**config.mk**
```make
export PLATFORM = ihp-sg13g2
export DESIGN_NAME = multi_pulse_of_verifla_flat
export DESIGN_NICKNAME = d
export VERILOG_FILES = /design/src/rtl/multi_pulse_of_verifla_if.sv /design/src/rtl/multi_pulse_of_verifla.sv /design/src/flat_wrapper.sv
export SDC_FILE = /design/constraint.sdc
export NUM_CORES = 1
export LEC_CHECK = 0
export ABC_AREA = 1
export ABC_CLOCK_PERIOD_IN_PS = 3200
export BUFFER_PORTS_ARGS = -buffer_cell sg13g2_buf_2
export CAP_MARGIN = 10
export CORE_MARGIN = 25
export CORE_UTILIZATION = 32
export DETAILED_ROUTE_END_ITERATION = 7
export PLACE_DENSITY = 0.55
export SYNTH_ARGS = -nofsm -noshare
export SYNTH_HDL_FRONTEND = slang
export SYNTH_SLANG_ARGS = --single-unit
```
**constraint.sdc**
```tcl
create_clock -name clk -period 3.2 [get_ports clk]
set_clock_uncertainty 0.1 [all_clocks]
set_input_delay 0.64 -clock clk [delete_from_list [all_inputs] [get_ports clk]]
set_output_delay 0.64 -clock clk [all_outputs]
set_load 0.005 [all_outputs]
```
**src/rtl/multi_pulse_of_verifla_if.sv**
```systemverilog
// Handshake/bus bundle for multi_pulse_of_verifla: control, per-channel levels and pulse outputs.
interface multi_pulse_of_verifla_if #(
  parameter int unsigned CHANNELS = 4,
  parameter int unsigned COUNT_W  = 16
);
  logic                    en;
  logic                    cnt_clr;
  logic [2*CHANNELS-1:0]   edge_mode;
  logic [CHANNELS-1:0]     in;
  logic [CHANNELS-1:0]     pulse;
  logic [CHANNELS-1:0]     busy;
  logic [COUNT_W-1:0]      pulse_cnt;

  modport master (
    output en, cnt_clr, edge_mode, in,
    input  pulse, busy, pulse_cnt
  );

  modport slave (
    input  en, cnt_clr, edge_mode, in,
    output pulse, busy, pulse_cnt
  );
endinterface

```
**src/rtl/multi_pulse_of_verifla.sv**
```systemverilog
// Multi-channel edge-to-pulse converter with per-channel polarity, hold-off and a shared pulse counter.
// Define VERIFLA_PULSE_SYNC_EN to put a 2-flop synchroniser on every input bit.
module multi_pulse_of_verifla #(
  parameter int unsigned CHANNELS    = 4,
  parameter int unsigned PULSE_WIDTH = 1,
  parameter int unsigned HOLDOFF     = 1,
  parameter int unsigned COUNT_W     = 16
) (
  input  logic                      clk,
  input  logic                      reset,
  multi_pulse_of_verifla_if.slave   bus
);

  localparam int unsigned MAX_T  = (PULSE_WIDTH > HOLDOFF) ? PULSE_WIDTH : HOLDOFF;
  localparam int unsigned CTR_W  = (MAX_T > 2) ? $clog2(MAX_T) : 1;
  localparam int unsigned NUM_W  = $clog2(CHANNELS + 1);
  localparam logic [CTR_W-1:0] PW_LOAD = CTR_W'(PULSE_WIDTH - 1);
  localparam logic [CTR_W-1:0] HO_LOAD = CTR_W'((HOLDOFF > 0) ? (HOLDOFF - 1) : 0);

  typedef enum logic [1:0] {
    IDLE  = 2'd0,
    PULSE = 2'd1,
    HOLD  = 2'd2
  } state_t;

  state_t               state_q [CHANNELS];
  state_t               state_d [CHANNELS];
  logic [CTR_W-1:0]     ctr_q   [CHANNELS];
  logic [CTR_W-1:0]     ctr_d   [CHANNELS];
  logic [CHANNELS-1:0]  lvl_q, lvl_d;
  logic [CHANNELS-1:0]  pulse_q, pulse_d;
  logic [CHANNELS-1:0]  busy_q, busy_d;
  logic [CHANNELS-1:0]  start;
  logic [CHANNELS-1:0]  in_s;
  logic [NUM_W-1:0]     n_start;
  logic [COUNT_W-1:0]   cnt_q, cnt_d;

`ifdef VERIFLA_PULSE_SYNC_EN
  logic [CHANNELS-1:0]  sync1_q, sync2_q;

  always_ff @(posedge clk or negedge reset) begin
    if (!reset) begin
      sync1_q <= '0;
      sync2_q <= '0;
    end else begin
      sync1_q <= bus.in;
      sync2_q <= sync1_q;
    end
  end

  assign in_s = sync2_q;
`else
  assign in_s = bus.in;
`endif

  function automatic logic qualifies(input logic [1:0] mode, input logic level);
    case (mode)
      2'b00:   return level;
      2'b01:   return !level;
      2'b10:   return 1'b1;
      default: return 1'b0;
    endcase
  endfunction

  // Per-channel next state plus popcount of channels entering PULSE
  always_comb begin
    lvl_d   = lvl_q;
    pulse_d = pulse_q;
    busy_d  = busy_q;
    start   = '0;
    n_start = '0;
    for (int c = 0; c < CHANNELS; c++) begin
      state_d[c] = state_q[c];
      ctr_d[c]   = ctr_q[c];
    end

    for (int c = 0; c < CHANNELS; c++) begin
      if (!bus.en || (bus.edge_mode[2*c +: 2] == 2'b11)) begin
        // Disabled channels track the level so re-enabling never fires on a static input
        state_d[c] = IDLE;
        pulse_d[c] = 1'b0;
        ctr_d[c]   = '0;
        lvl_d[c]   = in_s[c];
      end else begin
        case (state_q[c])
          IDLE: begin
            if (in_s[c] != lvl_q[c]) begin
              lvl_d[c] = in_s[c];
              if (qualifies(bus.edge_mode[2*c +: 2], in_s[c])) begin
                state_d[c] = PULSE;
                pulse_d[c] = 1'b1;
                ctr_d[c]   = PW_LOAD;
                start[c]   = 1'b1;
              end else if (HOLDOFF > 0) begin
                state_d[c] = HOLD;
                ctr_d[c]   = HO_LOAD;
              end
            end
          end
          PULSE: begin
            if (ctr_q[c] != '0) begin
              ctr_d[c] = ctr_q[c] - CTR_W'(1);
            end else begin
              pulse_d[c] = 1'b0;
              if (HOLDOFF > 0) begin
                state_d[c] = HOLD;
                ctr_d[c]   = HO_LOAD;
              end else begin
                state_d[c] = IDLE;
              end
            end
          end
          HOLD: begin
            if (ctr_q[c] != '0) begin
              ctr_d[c] = ctr_q[c] - CTR_W'(1);
            end else begin
              state_d[c] = IDLE;
            end
          end
          default: begin
            state_d[c] = IDLE;
            pulse_d[c] = 1'b0;
            ctr_d[c]   = '0;
          end
        endcase
      end
      busy_d[c] = (state_d[c] != IDLE);
      n_start   = n_start + NUM_W'(start[c]);
    end

    cnt_d = bus.cnt_clr ? '0 : (cnt_q + COUNT_W'(n_start));
  end

  always_ff @(posedge clk or negedge reset) begin
    if (!reset) begin
      for (int c = 0; c < CHANNELS; c++) begin
        state_q[c] <= IDLE;
        ctr_q[c]   <= '0;
      end
      lvl_q   <= '0;
      pulse_q <= '0;
      busy_q  <= '0;
      cnt_q   <= '0;
    end else begin
      for (int c = 0; c < CHANNELS; c++) begin
        state_q[c] <= state_d[c];
        ctr_q[c]   <= ctr_d[c];
      end
      lvl_q   <= lvl_d;
      pulse_q <= pulse_d;
      busy_q  <= busy_d;
      cnt_q   <= cnt_d;
    end
  end

  assign bus.pulse     = pulse_q;
  assign bus.busy      = busy_q;
  assign bus.pulse_cnt = cnt_q;

endmodule

```
**src/flat_wrapper.sv**
```systemverilog
// flat-port wrapper written by rule: the top's interface ports become plain ports
module multi_pulse_of_verifla_flat 
#(
  parameter int unsigned CHANNELS    = 4,
  parameter int unsigned PULSE_WIDTH = 1,
  parameter int unsigned HOLDOFF     = 1,
  parameter int unsigned COUNT_W     = 16
)
  (clk, reset, bus_en, bus_cnt_clr, bus_edge_mode, bus_in, bus_pulse, bus_busy, bus_pulse_cnt);
  multi_pulse_of_verifla_if #(.CHANNELS(CHANNELS), .COUNT_W(COUNT_W)) bus_i ();
  input  logic clk;
  input  logic reset;
  input wire logic [$bits(bus_i.en)-1:0] bus_en;
  input wire logic [$bits(bus_i.cnt_clr)-1:0] bus_cnt_clr;
  input wire logic [$bits(bus_i.edge_mode)-1:0] bus_edge_mode;
  input wire logic [$bits(bus_i.in)-1:0] bus_in;
  output wire logic [$bits(bus_i.pulse)-1:0] bus_pulse;
  output wire logic [$bits(bus_i.busy)-1:0] bus_busy;
  output wire logic [$bits(bus_i.pulse_cnt)-1:0] bus_pulse_cnt;
  assign bus_i.en = bus_en;
  assign bus_i.cnt_clr = bus_cnt_clr;
  assign bus_i.edge_mode = bus_edge_mode;
  assign bus_i.in = bus_in;
  assign bus_pulse = bus_i.pulse;
  assign bus_busy = bus_i.busy;
  assign bus_pulse_cnt = bus_i.pulse_cnt;
  multi_pulse_of_verifla #(.CHANNELS(CHANNELS), .PULSE_WIDTH(PULSE_WIDTH), .HOLDOFF(HOLDOFF), .COUNT_W(COUNT_W)) u_core (.clk(clk), .reset(reset), .bus(bus_i));
endmodule
```
After elaboration in Yosys (flattened, before gate mapping)
Cells that the tools add are included.

Register bits: 40. Word-level logic and storage cells: 212.

Add/subtract/negate cells: 8. Equal/unequal tests: 40. Multiplexer cells: 105. Reductions and logical operators: 41.

Operators with widths (number): 1-bit two-way mux (68); 2-bit two-way mux (20); 2-bit equality test (second input constant) (12); 1-bit one-hot mux with 3 select lines (8); 2-bit one-hot mux with 3 select lines (4); 2-bit nonzero test (12); 16-bit by 3-bit adder with 16-bit output (1); 2-bit by 1-bit equality test with 1-bit output (second input constant) (8); 2-bit zero test (8); 16-bit two-way mux (1); 4-bit AND reduction (4); 3-bit by 1-bit != test with 1-bit output (second input constant) (5); 3-bit != test (second input constant) (4); 3-bit by 2-bit != test with 1-bit output (second input constant) (3); 2-bit by 1-bit != test with 1-bit output (second input constant) (4); 1-bit one-hot mux with 2 select lines (4); 2-bit AND reduction (4); 2-bit OR reduction (4); 3-bit by 1-bit adder with 3-bit output (2); 1-bit zero test (5); 1-bit logical OR (4); 1-bit != test (4); 1-bit subtractor (second input constant) (4); 1-bit by 1-bit adder with 2-bit output (1).

Logic depth before layout (Yosys ltp)
Gate-level depths: netlist of the first run.

Depth after elaboration: 14. Gate-level depth with buffers: 24. Depth with buffers taken out: 24.

Least setup slack after synthesis of the first run
No wires, ideal clock.

Path type: input to register. Start: in bus_in[3]. End: reg u_core.cnt_q[15] (netlist: u_core.bus.pulse_cnt[15]). Arrival time: 2.453 ns. Setup slack: 0.528 ns. Stages: 19. Path through: nor2_2 nand3b_1 inv_2 nand3b_1 inv_1 nand2_2 nand2_2 nand3_1 xnor2_1 nor2b_2 nor2b_2 nor3_2 nand4_1 nor3_2 nand3_1 nor3_2 nand2_2 nand2b_2 nor2b_2.

Longest elaborated chain between the ends: 12.

RTL lines: from (decl) (line flat_wrapper.sv:16) `input wire logic [$bits(bus_i.in)-1:0] bus_in;`; 1-bit zero test (line multi_pulse_of_verifla.sv:59) `2'b01: return !level;`; 1-bit one-hot mux with 3 select lines (line multi_pulse_of_verifla.sv:57) `case (mode)`; 1-bit two-way mux (line multi_pulse_of_verifla.sv:87) `if (in_s[c] != lvl_q[c]) begin`; 1-bit two-way mux (line multi_pulse_of_verifla.sv:85) `case (state_q[c])`; 1-bit two-way mux (line multi_pulse_of_verifla.sv:78) `if (!bus.en || (bus.edge_mode[2*c +: 2] == 2'b11)) begin`; 1-bit two-way mux (line multi_pulse_of_verifla.sv:89) `if (qualifies(bus.edge_mode[2*c +: 2], in_s[c])) begin`; 1-bit two-way mux (*) (line multi_pulse_of_verifla.sv:87); 1-bit two-way mux (*) (line multi_pulse_of_verifla.sv:85); 1-bit two-way mux (*) (line multi_pulse_of_verifla.sv:78); 3-bit by 1-bit adder with 3-bit output (*) (line multi_pulse_of_verifla.sv:128) `n_start = n_start + NUM_W'(start[c]);`; 16-bit by 3-bit adder with 16-bit output (*) (line multi_pulse_of_verifla.sv:131) `cnt_d = bus.cnt_clr ? '0 : (cnt_q + COUNT_W'(n_start));`; 16-bit two-way mux (*) (line multi_pulse_of_verifla.sv:131); named net u_core.cnt_d[15] (line multi_pulse_of_verifla.sv:36) `logic [COUNT_W-1:0] cnt_q, cnt_d;`; to (signal assigned) (line multi_pulse_of_verifla.sv:152) `cnt_q <= cnt_d;`; to (decl) (line multi_pulse_of_verifla.sv:36).

Mark *: on every way through the listed nets, which the timed path passes. The rest lies on a longest branch. The select of a mux whose other input is x is not followed. A chain may end at the register's enable or synchronous reset.

Worst setup path after layout of the first run
Start: in bus_en. End: reg u_core.cnt_q[15] (netlist: u_core.bus.pulse_cnt[15]).

Longest elaborated chain between the ends: 8.

RTL lines: from (decl) (line flat_wrapper.sv:13) `input wire logic [$bits(bus_i.en)-1:0] bus_en;`; 1-bit zero test (*) (line multi_pulse_of_verifla.sv:78); 1-bit logical OR (line multi_pulse_of_verifla.sv:78); 1-bit two-way mux (line multi_pulse_of_verifla.sv:78); 1-bit by 1-bit adder with 2-bit output (line multi_pulse_of_verifla.sv:128); 3-bit by 1-bit adder with 3-bit output (line multi_pulse_of_verifla.sv:128); 3-bit by 1-bit adder with 3-bit output (*) (line multi_pulse_of_verifla.sv:128); 16-bit by 3-bit adder with 16-bit output (*) (line multi_pulse_of_verifla.sv:131); 16-bit two-way mux (*) (line multi_pulse_of_verifla.sv:131); named net u_core.cnt_d[15] (line multi_pulse_of_verifla.sv:36).

Mark *: on every way through the listed nets, which the timed path passes. The rest lies on a longest branch.

==> results by group, run 1 <==
Detailed routing
  – Residual DRC count: 0
  – Metal2 wire length: approximately 3.2 mm
  – Post-Route WL: between 5 and 6 mm
  – Uppermost layer routed: Metal4
  – Vias: approximately 1400
  – Routed Antenna Nets: 0
  – Post-DR wirelength/cell: 21.7 µm
  – DR iter-0 viols: 80
  – Metal4 wire len: 93 µm
  – Vias per std cell: ~5.3
  – DR pass1 iterations: 4
  – Metal3 wire len: around 2.5 mm

Logic synthesis
  – Most frequent cell after synthesis: dfrbpq_1
  – Sequential share of the synthesized area: between 50% and 60%
  – Yosys cell types: 28
  – Post-Syn Instances: roughly 210
  – Net Count, Synth: about 230
  – Largest area contributor in the netlist: dfrbpq_1
  – Synth top cells by count: dfrbpq_1, inv_1, nand2_1, nor2_1, nor3_1
  – Ys Warns: 1
  – Most area-consuming cells after synthesis: dfrbpq_1, nand2_1, nor2_1
  – Synthesis-stage register bit count: 36
  – Avg Inst Size Synth: about 16 µm²
  – Mapped Area: between 3000 and 4000 µm²
  – Synth top area share: between 50% and 60%
  – Most used DFF post-synth: dfrbpq_1

Timing
  – Setup TNS: 0 ns
  – Max-slew violation count: 0
  – Final min period: between 2 and 3 ns
  – Highest clock rate: 346 MHz
  – Max-fanout violation count: 0
  – Fin crit share: 90.3%
  – Worst-margin pin slew: 0.235 ns
  – PnR worst setup slack: 0.309 ns
  – Final hold vios: 0
  – RSZ-0062 raised after global routing: false
  – Final Setup Violations: 0
  – Slew HR: between 90% and 100%

Clock network
  – Htree depth: 3
  – Clock transition at path regs: 0.04 ns
  – CTS max path bufs: 2
  – Later-pin clock latency in the skew report: roughly 0.23 ns
  – CTS Sinks: 36
  – Post-CTS Hold Fix Bufs: 0
  – Clock root cell: buf_4
  – CTS tree: done
  – Inserted Clock Buffers: 9

Floorplanning
  – Die area: ~23000 µm²
  – Rows: 26
  – I/O pin total: 40
  – Initial core utilization: about a third
  – Core region area: between 9000 and 10000 µm²
  – Chip height: between 150 and 200 µm
  – Die Wd: between 150 and 200 µm
  – N_taps: 0

Setup path
  – Worst setup SP type: input pin
  – CP max-delay cell: nand3b_1
  – CP top delay family: simple AND/OR/NAND/NOR gates
  – CP max FO: 5
  – CP Cell Sequence: buf_2 > inv_2 > a21oi_2 > inv_1 > nor2_2 > nand3b_1 > nand3_1 > nand2_2 > xnor2_1 > nor2b_2 > a21oi_2 > nor2b_2 > nor2b_2 > nor3_2 > nand4_1 > buf_2 > nor3_2 > nand3_1 > nor3_2 > nand2_2 > nand2b_2 > nor2b_2
  – CP max stage delay: between 0.2 and 0.25 ns
  – Critical Path AT: between 2 and 3 ns
  – Setup CP Type: input pin to register
  – CP Capture Type: register
  – CP required: about 3.2 ns
  – Most frequent cell on the critical path: nor2b_2
  – Worst path buffer plus inverter count: 4

Placed design
  – Post-DP HPWL: 4.60 mm
  – Final GP Congestion: 0.480
  – Place WS: roughly 0.07 ns
  – Port buffer count: 39

Power
  – Power Density: 249 nW/µm²
  – Leak pwr: just under 400 nW
  – Worst vdd ir: roughly 1400 µV

Finish
  – Fill cell count: about 640
  – Area grow syn2layout: 16.6%
  – Sequential cell area: between 1500 and 2000 µm²
  – Layout cell share with drive strength beyond 1: approximately 31%
  – ANT cells: 0
  – Nets: approximately 280
  – Area of the multi-input gates: roughly 1400 µm²

Global route
  – Grt total ovfl: 0
  – Global-route wire length before repair: between 9 and 10 mm
  – Global-route total usage across every layer: under 10%
  – Vias in the first global route: 1534
  – Largest net degree at the start of global routing: 9
  – Initial antenna violation count: 0

Run
  – Max cap viols: 0

Worst hold path
  – Min-delay worst type: register to register

Run status
  – Status: complete, no violations
placed cells by master, fill, tap and decap left out, drive strengths merged:
master  Yosys  routed
and3        1       1
mux2        4       4
nor2       32      32
nor2b       7       7
dfrbpq     36      36
nand4       2       2
xor2        2       2
a21oi      13      13
nand3       9       9
or2         1       1
nand3b      2       2
and2        2       2
nor3       16      16
inv        32      36
a21o        1       1
nand2      30      30
buf         1      55
o21ai       5       5
xnor2       4       4
nand2b      9       9
state kept, by name, summed over array words and instances, names as in the netlist:
name,flops
u_core.lvl_q,4
u_core.bus.pulse,4
u_core.bus.busy,4
u_core.state_q,8
u_core.bus.pulse_cnt,16
final cells by class:
class | instances | area share [%]
flip-flops and latches | 36 | 45.6
multi-input cells | 140 | 35.3
repair buffers | 46 | 10.5
inverters | 32 | 4.64
clock buffers | 9 | 3.38
clock inverters | 4 | 0.563
worst reg2reg max path, stage by stage (launching register included):
cell and delay (ns):
dfrbpq_1 0.21, nor2_2 0.04, nand3b_1 0.14, inv_2 0.06, nand3b_1 0.21, nand3_1 0.11, nand2_2 0.11, xnor2_1 0.15
nor2b_2 0.11, a21oi_2 0.10, nor2b_2 0.07, nor2b_2 0.05, nor3_2 0.12, nand4_1 0.13, buf_2 0.11, nor3_2 0.12
nand3_1 0.17, nor3_2 0.17, nand2_2 0.09, nand2b_2 0.04, nor2b_2 0.09
routing by layer:
| metal | track usage (%) | vias to the layer above |
|---|---|---|
| Metal1 | - | 812 |
| Metal2 | 9.48 | 584 |
| Metal3 | 5.82 | 7 |
| Metal4 | 0 | 0 |
| Metal5 | 0 | - |
report_power, final:
part / switching (W) / internal (W)
clock network: 0.000111 / 0.000107
logic: 0.0000525 / 0.0000434
registers: 0.00000840 / 0.000642
total: 0.000172 / 0.000792
path summary, 6_finish.rpt:
kind / slack, ns / end / cells past startpoint / start
worst max-delay path: 0.31 / u_core.bus.pulse_cnt[15] / 22 / bus_en
worst min-delay path: 0.19 / u_core.bus.pulse[2] / 2 / u_core.bus.pulse[2]
worst max register to register: 0.61 / u_core.bus.pulse_cnt[15] / 20 / u_core.lvl_q[3]
worst min register to register: 0.19 / u_core.bus.pulse[2] / 2 / u_core.bus.pulse[2]
max in group asynchronous: 1.80 / u_core.bus.pulse[2] / 4 / reset
min in group asynchronous: 0.54 / u_core.bus.pulse_cnt[11] / 1 / reset
through the flow:
step	total power (W)	hold slack [ns]	util, %	std cells	area [µm²]
after global placement	0.000755	0.185	37.3	253	3710
after floorplan	0.000715	0.177	-	209	3320
after global routing	0.00101	0.214	38.9	267	3870
after CTS	0.000977	0.203	38.8	266	3860
final	0.000965	0.195	38.9	267	3870
after detailed placement	0.000756	0.186	37.3	253	3710
cell families (layout without fill, tap and decap cells):
group,count (synthesis),after routing,share of synthesized area (%)
xor gates and xnor gates,6,6,2.62
AOI/OAI and AO/OA,19,19,5.63
muxes,4,4,2.24
and+or+nand+nor,111,111,30.7
DFF,36,36,53.1
buffers and inverters,33,91,5.63
repair_timing:
| item | in CTS | in global routing |
|---|---|---|
| setup buffers | 0 | 1 |
| gates resized for setup | 0 | 0 |
| endpoints found under the setup margin | 0 | 2 |
Power figures use the tool's default switching activity.
==> run 2, diff against run 1 <==
--- a/config.mk
+++ b/config.mk
@@ -5,7 +5,6 @@
 export SDC_FILE = /design/constraint.sdc
 export NUM_CORES = 1
 export LEC_CHECK = 0
-export ABC_AREA = 1
 export ABC_CLOCK_PERIOD_IN_PS = 3200
 export BUFFER_PORTS_ARGS = -buffer_cell sg13g2_buf_2
 export CAP_MARGIN = 10
==> run 2 against run 1 <==
Flip-flop and latch count did not move; first-iteration DRC count fell by 19%; final cell count rose by 9.4%; register-to-register slack improved by 0.54 ns; via count rose by 24%; synthesized cell count rose by 11%; maximum frequency rose by 23%; utilization fell by 1.3 points; sequential power fell by 0.9%; critical path type unchanged.
==> results by group, run 2 <==
Run status
  – Status: complete, no violations

Floorplanning
  – Die area: 24800 µm² (+7.6%)
  – Rows: 28 (+7.7%)
  – I/O pin total: 40 (unchanged)
  – Initial core utilization: 32.6% (-0.70 points)
  – Core region area: 11300 µm² (+14%)
  – Die Wd: 157 µm (+3.7%)
  – Chip height: 157 µm (+3.7%)
  – N_taps: 0 (unchanged)

Placed design
  – Post-DP HPWL: 5.40 mm (+17%)
  – Port buffer count: 39 (unchanged)
  – Final GP Congestion: 0.477 (-0.58%)
  – Placed cell areas: 4110 µm² (+11%)

Finish
  – Max reg flops: 16 (unchanged)
  – Finished Core Util: 37.6% (-1.3 points)
  – Most frequent cells in the layout: buf_2, dfrbpq_1, nor2_1
  – ANT cells: 0 (unchanged)
  – Commonest non-fill, non-tap cell in the layout: buf_2
  – Layout cell share with drive strength beyond 1: 18.8% (-12 points)
  – Area grow syn2layout: 15.2%
  – Nets: 306 (+8.9%)
  – Post-route design area: 4260 µm² (+10%)

Global route
  – Largest net degree at the start of global routing: 9 (unchanged)
  – Global-route total usage across every layer: 3.98% (+0.26 points)
  – Vias in the first global route: 1822 (+19%)
  – Grt total ovfl: 0 (unchanged)
  – Initial antenna violation count: 0 (unchanged)
  – Global-route wire length before repair: 10.9 mm (+15%)
  – GRT busiest layer: Metal2
  – GR Util Metal4: 0% (unchanged)
  – Metal2 Use GR: 9.36% (-0.12 points)
  – Metal3 Track Usage GR: 6.83% (+1.0 points)

Run
  – Max cap viols: 0 (unchanged)

Setup path
  – R2R Path Start: u_core.lvl_q[1]
  – CP Cell Sequence: buf_2 > xnor2_1 > or2_1 > nor4_2 > nor2_2 > a21oi_2 > nand3_1 > nor3_1 > mux2_1
  – CP max FO: 8 (+3)
  – Setup CP Type: input pin to register
  – CP max-delay cell: nand3_1
  – CP required: 3.21 ns (about the same)
  – Worst setup SP type: input pin
  – CP Capture Type: register
  – Critical Path AT: 2.36 ns (-0.54 ns)
  – CP max stage delay: 0.35 ns (+0.13 ns)
  – Setup crit start: bus_in[1]

Clock network
  – Post-CTS Setup Bufs: 0 (unchanged)
  – Clock root cell: buf_4
  – Later-pin clock latency in the skew report: 0.23 ns (about the same)
  – Htree depth: 3 (unchanged)
  – Cts repair resizes: 0 (unchanged)
  – CTS tree: done
  – Inserted Clock Buffers: 9 (unchanged)
  – CTS max path bufs: 2 (unchanged)
  – Clock transition at path regs: 0.04 ns (about the same)
  – CTS Sinks: 36 (unchanged)
  – Post-CTS Hold Fix Bufs: 0 (unchanged)

Logic synthesis
  – Synth top area share: 47.7% (-5.4 points)
  – Net Count, Synth: 247 (+9.8%)
  – Most used DFF post-synth: dfrbpq_1
  – Largest area contributor in the netlist: dfrbpq_1
  – Synthesis-stage register bit count: 36 (unchanged)
  – Most frequent cell after synthesis: dfrbpq_1
  – Post-Syn Instances: 231 (+11%)
  – Sequential share of the synthesized area: 47.7% (-5.4 points)
  – Avg Inst Size Synth: 16.0 µm² (+0.81%)
  – Ys Warns: 1 (unchanged)
  – Mapped Area: 3700 µm² (+11%)
  – Most area-consuming cells after synthesis: dfrbpq_1, nor2_1, mux2_1
  – Synth top cells by count: dfrbpq_1, nor2_1, o21ai_1
  – Yosys cell types: 31 (+11%)

Detailed routing
  – Vias per std cell: 5.95 (+13%)
  – Metal4 wire len: 60 µm (-35%)
  – Vias: 1737 (+24%)
  – Post-DR wirelength/cell: 23.6 µm (+8.7%)
  – DR iter-0 viols: 65 (-19%)
  – Residual DRC count: 0 (unchanged)
  – Metal3 wire len: 3.28 mm (+29%)
  – Metal2 wire length: 3.55 mm (+12%)
  – DR pass1 iterations: 4 (unchanged)
  – Routed Antenna Nets: 0 (unchanged)
  – Post-Route WL: 6.88 mm (+19%)

Timing
  – Max-slew violation count: 0 (unchanged)
  – Setup TNS: 0 ns (unchanged)
  – Max-fanout violation count: 0 (unchanged)
  – Final Setup Violations: 0 (unchanged)
  – Final hold vios: 0 (unchanged)
  – Fin crit share: 73.4% (-17 points)
  – Worst-margin pin slew: 0.358 ns (+0.122 ns)
  – Slew HR: 85.7% (-4.9 points)
  – Final min period: 2.35 ns (-0.543 ns)
  – RSZ-0062 raised after global routing: false
  – Highest clock rate: 426 MHz (+23%)

Power
  – Worst vdd ir: 2140 µV (+58%)
  – Final Power: 0.000959 W (-0.62%)
  – Power Density: 225 nW/µm² (-9.7%)
  – Leak pwr: 452 nW (+14%)

Worst hold path
  – Hold Crit Start: u_core.state_q[6]
  – Min-delay worst type: register to register
[run 2: changes by cell type after synthesis, moves of 6 or more]
cell / delta
nand2_2: -8
nand2b_1: -6
or3_1: +8
nand2_1: -6
o21ai_1: +13
inv_1: -15
mux2_1: +6
nand3_1: -7
nor2_2: -9
buf_1: +6
nand4_1: +7
[run 2: logic make-up after synthesis]
group | synth area share, %
AOI/OAI and AO/OA | 10.1
xor gates and xnor gates | 3.93
buffers and inverters | 4.32
DFF | 47.7
muxes | 4.42
and+or+nand+nor | 29.5
[run 2: worst paths after layout]
path | endpoint | slack (ns) | cells after the start
max | u_core.bus.pulse_cnt[4] | 0.85 | 9
min | u_core.bus.pulse[0] | 0.18 | 1
max reg2reg | u_core.bus.pulse_cnt[4] | 1.15 | 8
min reg2reg | u_core.bus.pulse[0] | 0.18 | 1
max in group asynchronous | u_core.bus.pulse[2] | 1.79 | 4
min in group asynchronous | u_core.bus.pulse_cnt[7] | 0.54 | 1
[run 2: critical path: cells and delay by family]
| kind | cells | cell delay [ns] |
|---|---|---|
| simple gates | 5 | 1.17 |
| mux | 1 | 0.20 |
| compound gates | 1 | 0.18 |
| xor+xnor | 1 | 0.11 |
| buf+inv | 1 | 0.07 |
[run 2: cell type report]
| cell class | instances | area [µm²] |
|---|---|---|
| fill | 757 | 7070 |
| multi-input combinational | 171 | 1770 |
| sequential | 36 | 1760 |
| timing repair buffer | 58 | 494 |
| clock buffer | 9 | 131 |
| inverter | 14 | 76.2 |
| clock inverter | 4 | 21.8 |
[run 2: metrics by stage]
stage,setup WS (ns),hold slack (ns),std cells
2_1_floorplan,1.00,0.149,231
3_3_place_gp,0.645,0.166,279
6_report,0.852,0.177,292
5_1_grt,0.724,0.184,292
4_1_cts,0.860,0.175,292
3_5_place_dp,0.616,0.163,279
[run 2: where the power goes]
part           internal (W)  switching, W
logic             0.0000420     0.0000573
registers          0.000634    0.00000958
clock network      0.000107      0.000108
[run 2: routing by layer]
metal,part of all wire [%],vias up
Metal2,52,781
Metal3,48,8
Metal5,0,-
Metal1,-,948
Metal4,0.87,0
==> run 3, diff against run 2 <==
--- a/config.mk
+++ b/config.mk
@@ -5,13 +5,14 @@
 export SDC_FILE = /design/constraint.sdc
 export NUM_CORES = 1
 export LEC_CHECK = 0
-export ABC_CLOCK_PERIOD_IN_PS = 3200
+export ABC_AREA = 1
+export ABC_CLOCK_PERIOD_IN_PS = 2100
 export BUFFER_PORTS_ARGS = -buffer_cell sg13g2_buf_2
 export CAP_MARGIN = 10
 export CORE_MARGIN = 25
 export CORE_UTILIZATION = 32
 export DETAILED_ROUTE_END_ITERATION = 7
-export PLACE_DENSITY = 0.55
+export PLACE_DENSITY = 0.57
 export SYNTH_ARGS = -nofsm -noshare
 export SYNTH_HDL_FRONTEND = slang
 export SYNTH_SLANG_ARGS = --single-unit
==> constraint.sdc (replaced) <==
create_clock -name clk -period 2.1 [get_ports clk]
set_clock_uncertainty 0.1 [all_clocks]
set_input_delay 0.42 -clock clk [delete_from_list [all_inputs] [get_ports clk]]
set_output_delay 0.42 -clock clk [all_outputs]
set_load 0.005 [all_outputs]
==> run 3 against run 2 <==
Sequential power is 54% higher; final area is 3.2% higher; sequential share of layout area decreased by 1.3 points; wire length is 10% lower; clock power is 48% higher; combinational power is 82% higher; the flow now finishes with violations (setup timing); flip-flop and latch count is the same; highest routed layer unchanged.
==> results by group, run 3 (synthesis gave the netlist of run 1 again) <==
Finish
  – Commonest non-fill, non-tap cell in the layout: buf_1
  – Finished Core Util: 44.2% (+6.6 points)
  – Max reg flops: 16 (unchanged)
  – Nets: 341 (+11%)
  – Fill cell count: 618 (-18%)
  – ANT cells: 0 (unchanged)
  – Layout cell share with drive strength beyond 1: 27.8% (+9.0 points)
  – Area grow syn2layout: 32.5%
  – Most frequent cells in the layout: buf_1, buf_2, dfrbpq_1, inv_1, nand2_1

Power
  – Leak pwr: 368 nW (-19%)
  – Power Density: 339 nW/µm² (+51%)
  – Final Power: 0.00149 W (+56%)
  – Worst vdd ir: 5110 µV (+140%)

Placed design
  – Port buffer count: 39 (unchanged)
  – Place WS: -0.514 ns (-1.13 ns)
  – Final GP Congestion: 0.475 (-0.40%)
  – Post-DP HPWL: 4.96 mm (-8.2%)

Timing
  – Fin crit share: 111%
  – Final hold vios: 0 (unchanged)
  – PnR worst setup slack: -0.226 ns (-1.08 ns)
  – Slew HR: 90.9% (+5.2 points)
  – Final min period: around 2.3 ns
  – Max-slew violation count: 0 (unchanged)
  – RSZ-0062 raised after global routing: true
  – Max-fanout violation count: 0 (unchanged)
  – Worst-margin pin slew: 0.228 ns (-0.129 ns)
  – Highest clock rate: roughly 430 MHz
  – Final Setup Violations: 6 (+6)

Detailed routing
  – DR pass1 iterations: 4 (unchanged)
  – Vias per std cell: 4.86 (-18%)
  – Routed Antenna Nets: 0 (unchanged)
  – Vias: 1588 (-8.6%)
  – Post-Route WL: 6.19 mm (-10%)
  – DR iter-0 viols: 60 (-7.7%)
  – Post-DR wirelength/cell: 18.9 µm (-20%)
  – Residual DRC count: 0 (unchanged)

Clock network
  – Htree depth: 3 (unchanged)
  – CTS Sinks: 36 (unchanged)
  – Inserted Clock Buffers: 9 (unchanged)
  – Clock root cell: buf_4
  – CTS max path bufs: 2 (unchanged)
  – CTS tree: done
  – Later-pin clock latency in the skew report: 0.22 ns (about the same)
  – Clock transition at path regs: 0.04 ns (about the same)

Global route
  – Grt total ovfl: 0 (unchanged)
  – Global-route wire length before repair: 10.1 mm (-7.5%)
  – Initial antenna violation count: 0 (unchanged)
  – Global-route total usage across every layer: 3.86% (-0.12 points)
  – Largest net degree at the start of global routing: 9 (unchanged)
  – Vias in the first global route: 1699 (-6.8%)

Setup path
  – Critical Path AT: 2.33 ns (-0.03 ns)
  – Worst setup SP type: input pin
  – CP max FO: 5 (-3)
  – Setup CP Type: input pin to register
  – Worst R2R Setup Slack: -0.15 ns (-1.30 ns)
  – CP Capture Type: register
  – CP required: 2.10 ns (-1.11 ns)

Floorplanning
  – Chip height: 152 µm (-3.6%)
  – I/O pin total: 40 (unchanged)
  – Die Wd: 152 µm (-3.6%)
  – Initial core utilization: 33.3% (+0.70 points)
  – N_taps: 0 (unchanged)
  – Rows: 26 (-7.1%)
  – Core region area: 9950 µm² (-12%)
  – Die area: 23100 µm² (-7.1%)

Run status
  – Status: finished with violations
  – Failing checks: setup timing

Worst hold path
  – Min-delay worst type: register to register

Run
  – Max cap viols: 0 (unchanged)
## run 3: cell types whose count changed in the layout (fill, tap and decap cells not counted), moves of 7 or more
cell     change
buf_1       +49
nand4_1      -7
nand2_2     +10
o21ai_1     -13
inv_1       +14
or3_1        -8
nand3_1      +7
nor2_2      +12
nor2_1       -7
## run 3: where the power goes
group | internal, W | switching [W]
Combinational | 0.0000925 | 0.0000888
Sequential | 0.000979 | 0.0000137
Clock | 0.000163 | 0.000156
## run 3: metal layers
metal   part of all wire [%]  vias to the layer above  wire [µm]  global-route usage, %
Metal2                    60                      650       3690                   10.6
Metal5                     0                        -          0                      0
Metal4                   1.5                        0         91                      0
Metal1                     -                      925          -                      -
Metal3                    39                       13       2410                   5.43
## run 3: worst paths after layout
kind                       cells after the start           startpoint                        to
setup / recovery                              23     bus_edge_mode[1]  u_core.bus.pulse_cnt[15]
hold / removal                                 2  u_core.bus.pulse[3]       u_core.bus.pulse[3]
setup reg to reg                              23      u_core.lvl_q[0]  u_core.bus.pulse_cnt[15]
hold reg to reg                                2  u_core.bus.pulse[3]       u_core.bus.pulse[3]
max in group asynchronous                      3                reset         u_core.state_q[4]
min in group asynchronous                      1                reset         u_core.state_q[2]
## run 3: timing repair
| item | CTS | global route |
|---|---|---|
| endpoints found under the setup margin | 6 | 11 |
| hold buffers | 0 | 0 |
| setup buffers | 10 | 1 |
| gates resized for setup | 10 | 4 |
| cloned | 0 | 0 |
| pin swaps | 1 | 2 |
## run 3: worst max-delay path, stage by stage
cell      delay, ns
buf_16         0.06
nor2_2         0.05
xnor2_1        0.15
nand3_1        0.15
nand2_2        0.07
nand2_2        0.06
nand2_2        0.04
nand2_2        0.08
nand3_1        0.08
buf_1          0.09
nand2_2        0.05
nor2_2         0.06
a21oi_2        0.04
nor2b_2        0.07
nor2b_2        0.04
nor3_2         0.08
nand4_1        0.14
nor3_2         0.10
nand3_1        0.12
nor3_2         0.15
nand2_2        0.08
nand2b_2       0.04
nor2b_2        0.09
## run 3: metrics by stage
step / std cells / hold slack, ns / cell area [µm²] / TNS, ns
after floorplan: 209 / 0.177 / 3320 / -1.23
after global placement: 305 / 0.183 / 4090 / -2.88
after detailed placement: 305 / 0.184 / 4090 / -3.54
after CTS: 328 / 0.196 / 4390 / -0.979
after global routing: 327 / 0.209 / 4400 / -2.84
final: 327 / 0.191 / 4400 / -0.905
## run 3: area by class of cell
cell class | instances | area [µm²] | area share, %
clock buffer | 9 | 131 | 2.97
clock inverter | 4 | 21.8 | 0.495
inverter | 32 | 181 | 4.13
multi-input combinational | 140 | 1410 | 32.1
sequential | 36 | 1760 | 40.1
timing repair buffer | 106 | 891 | 20.3
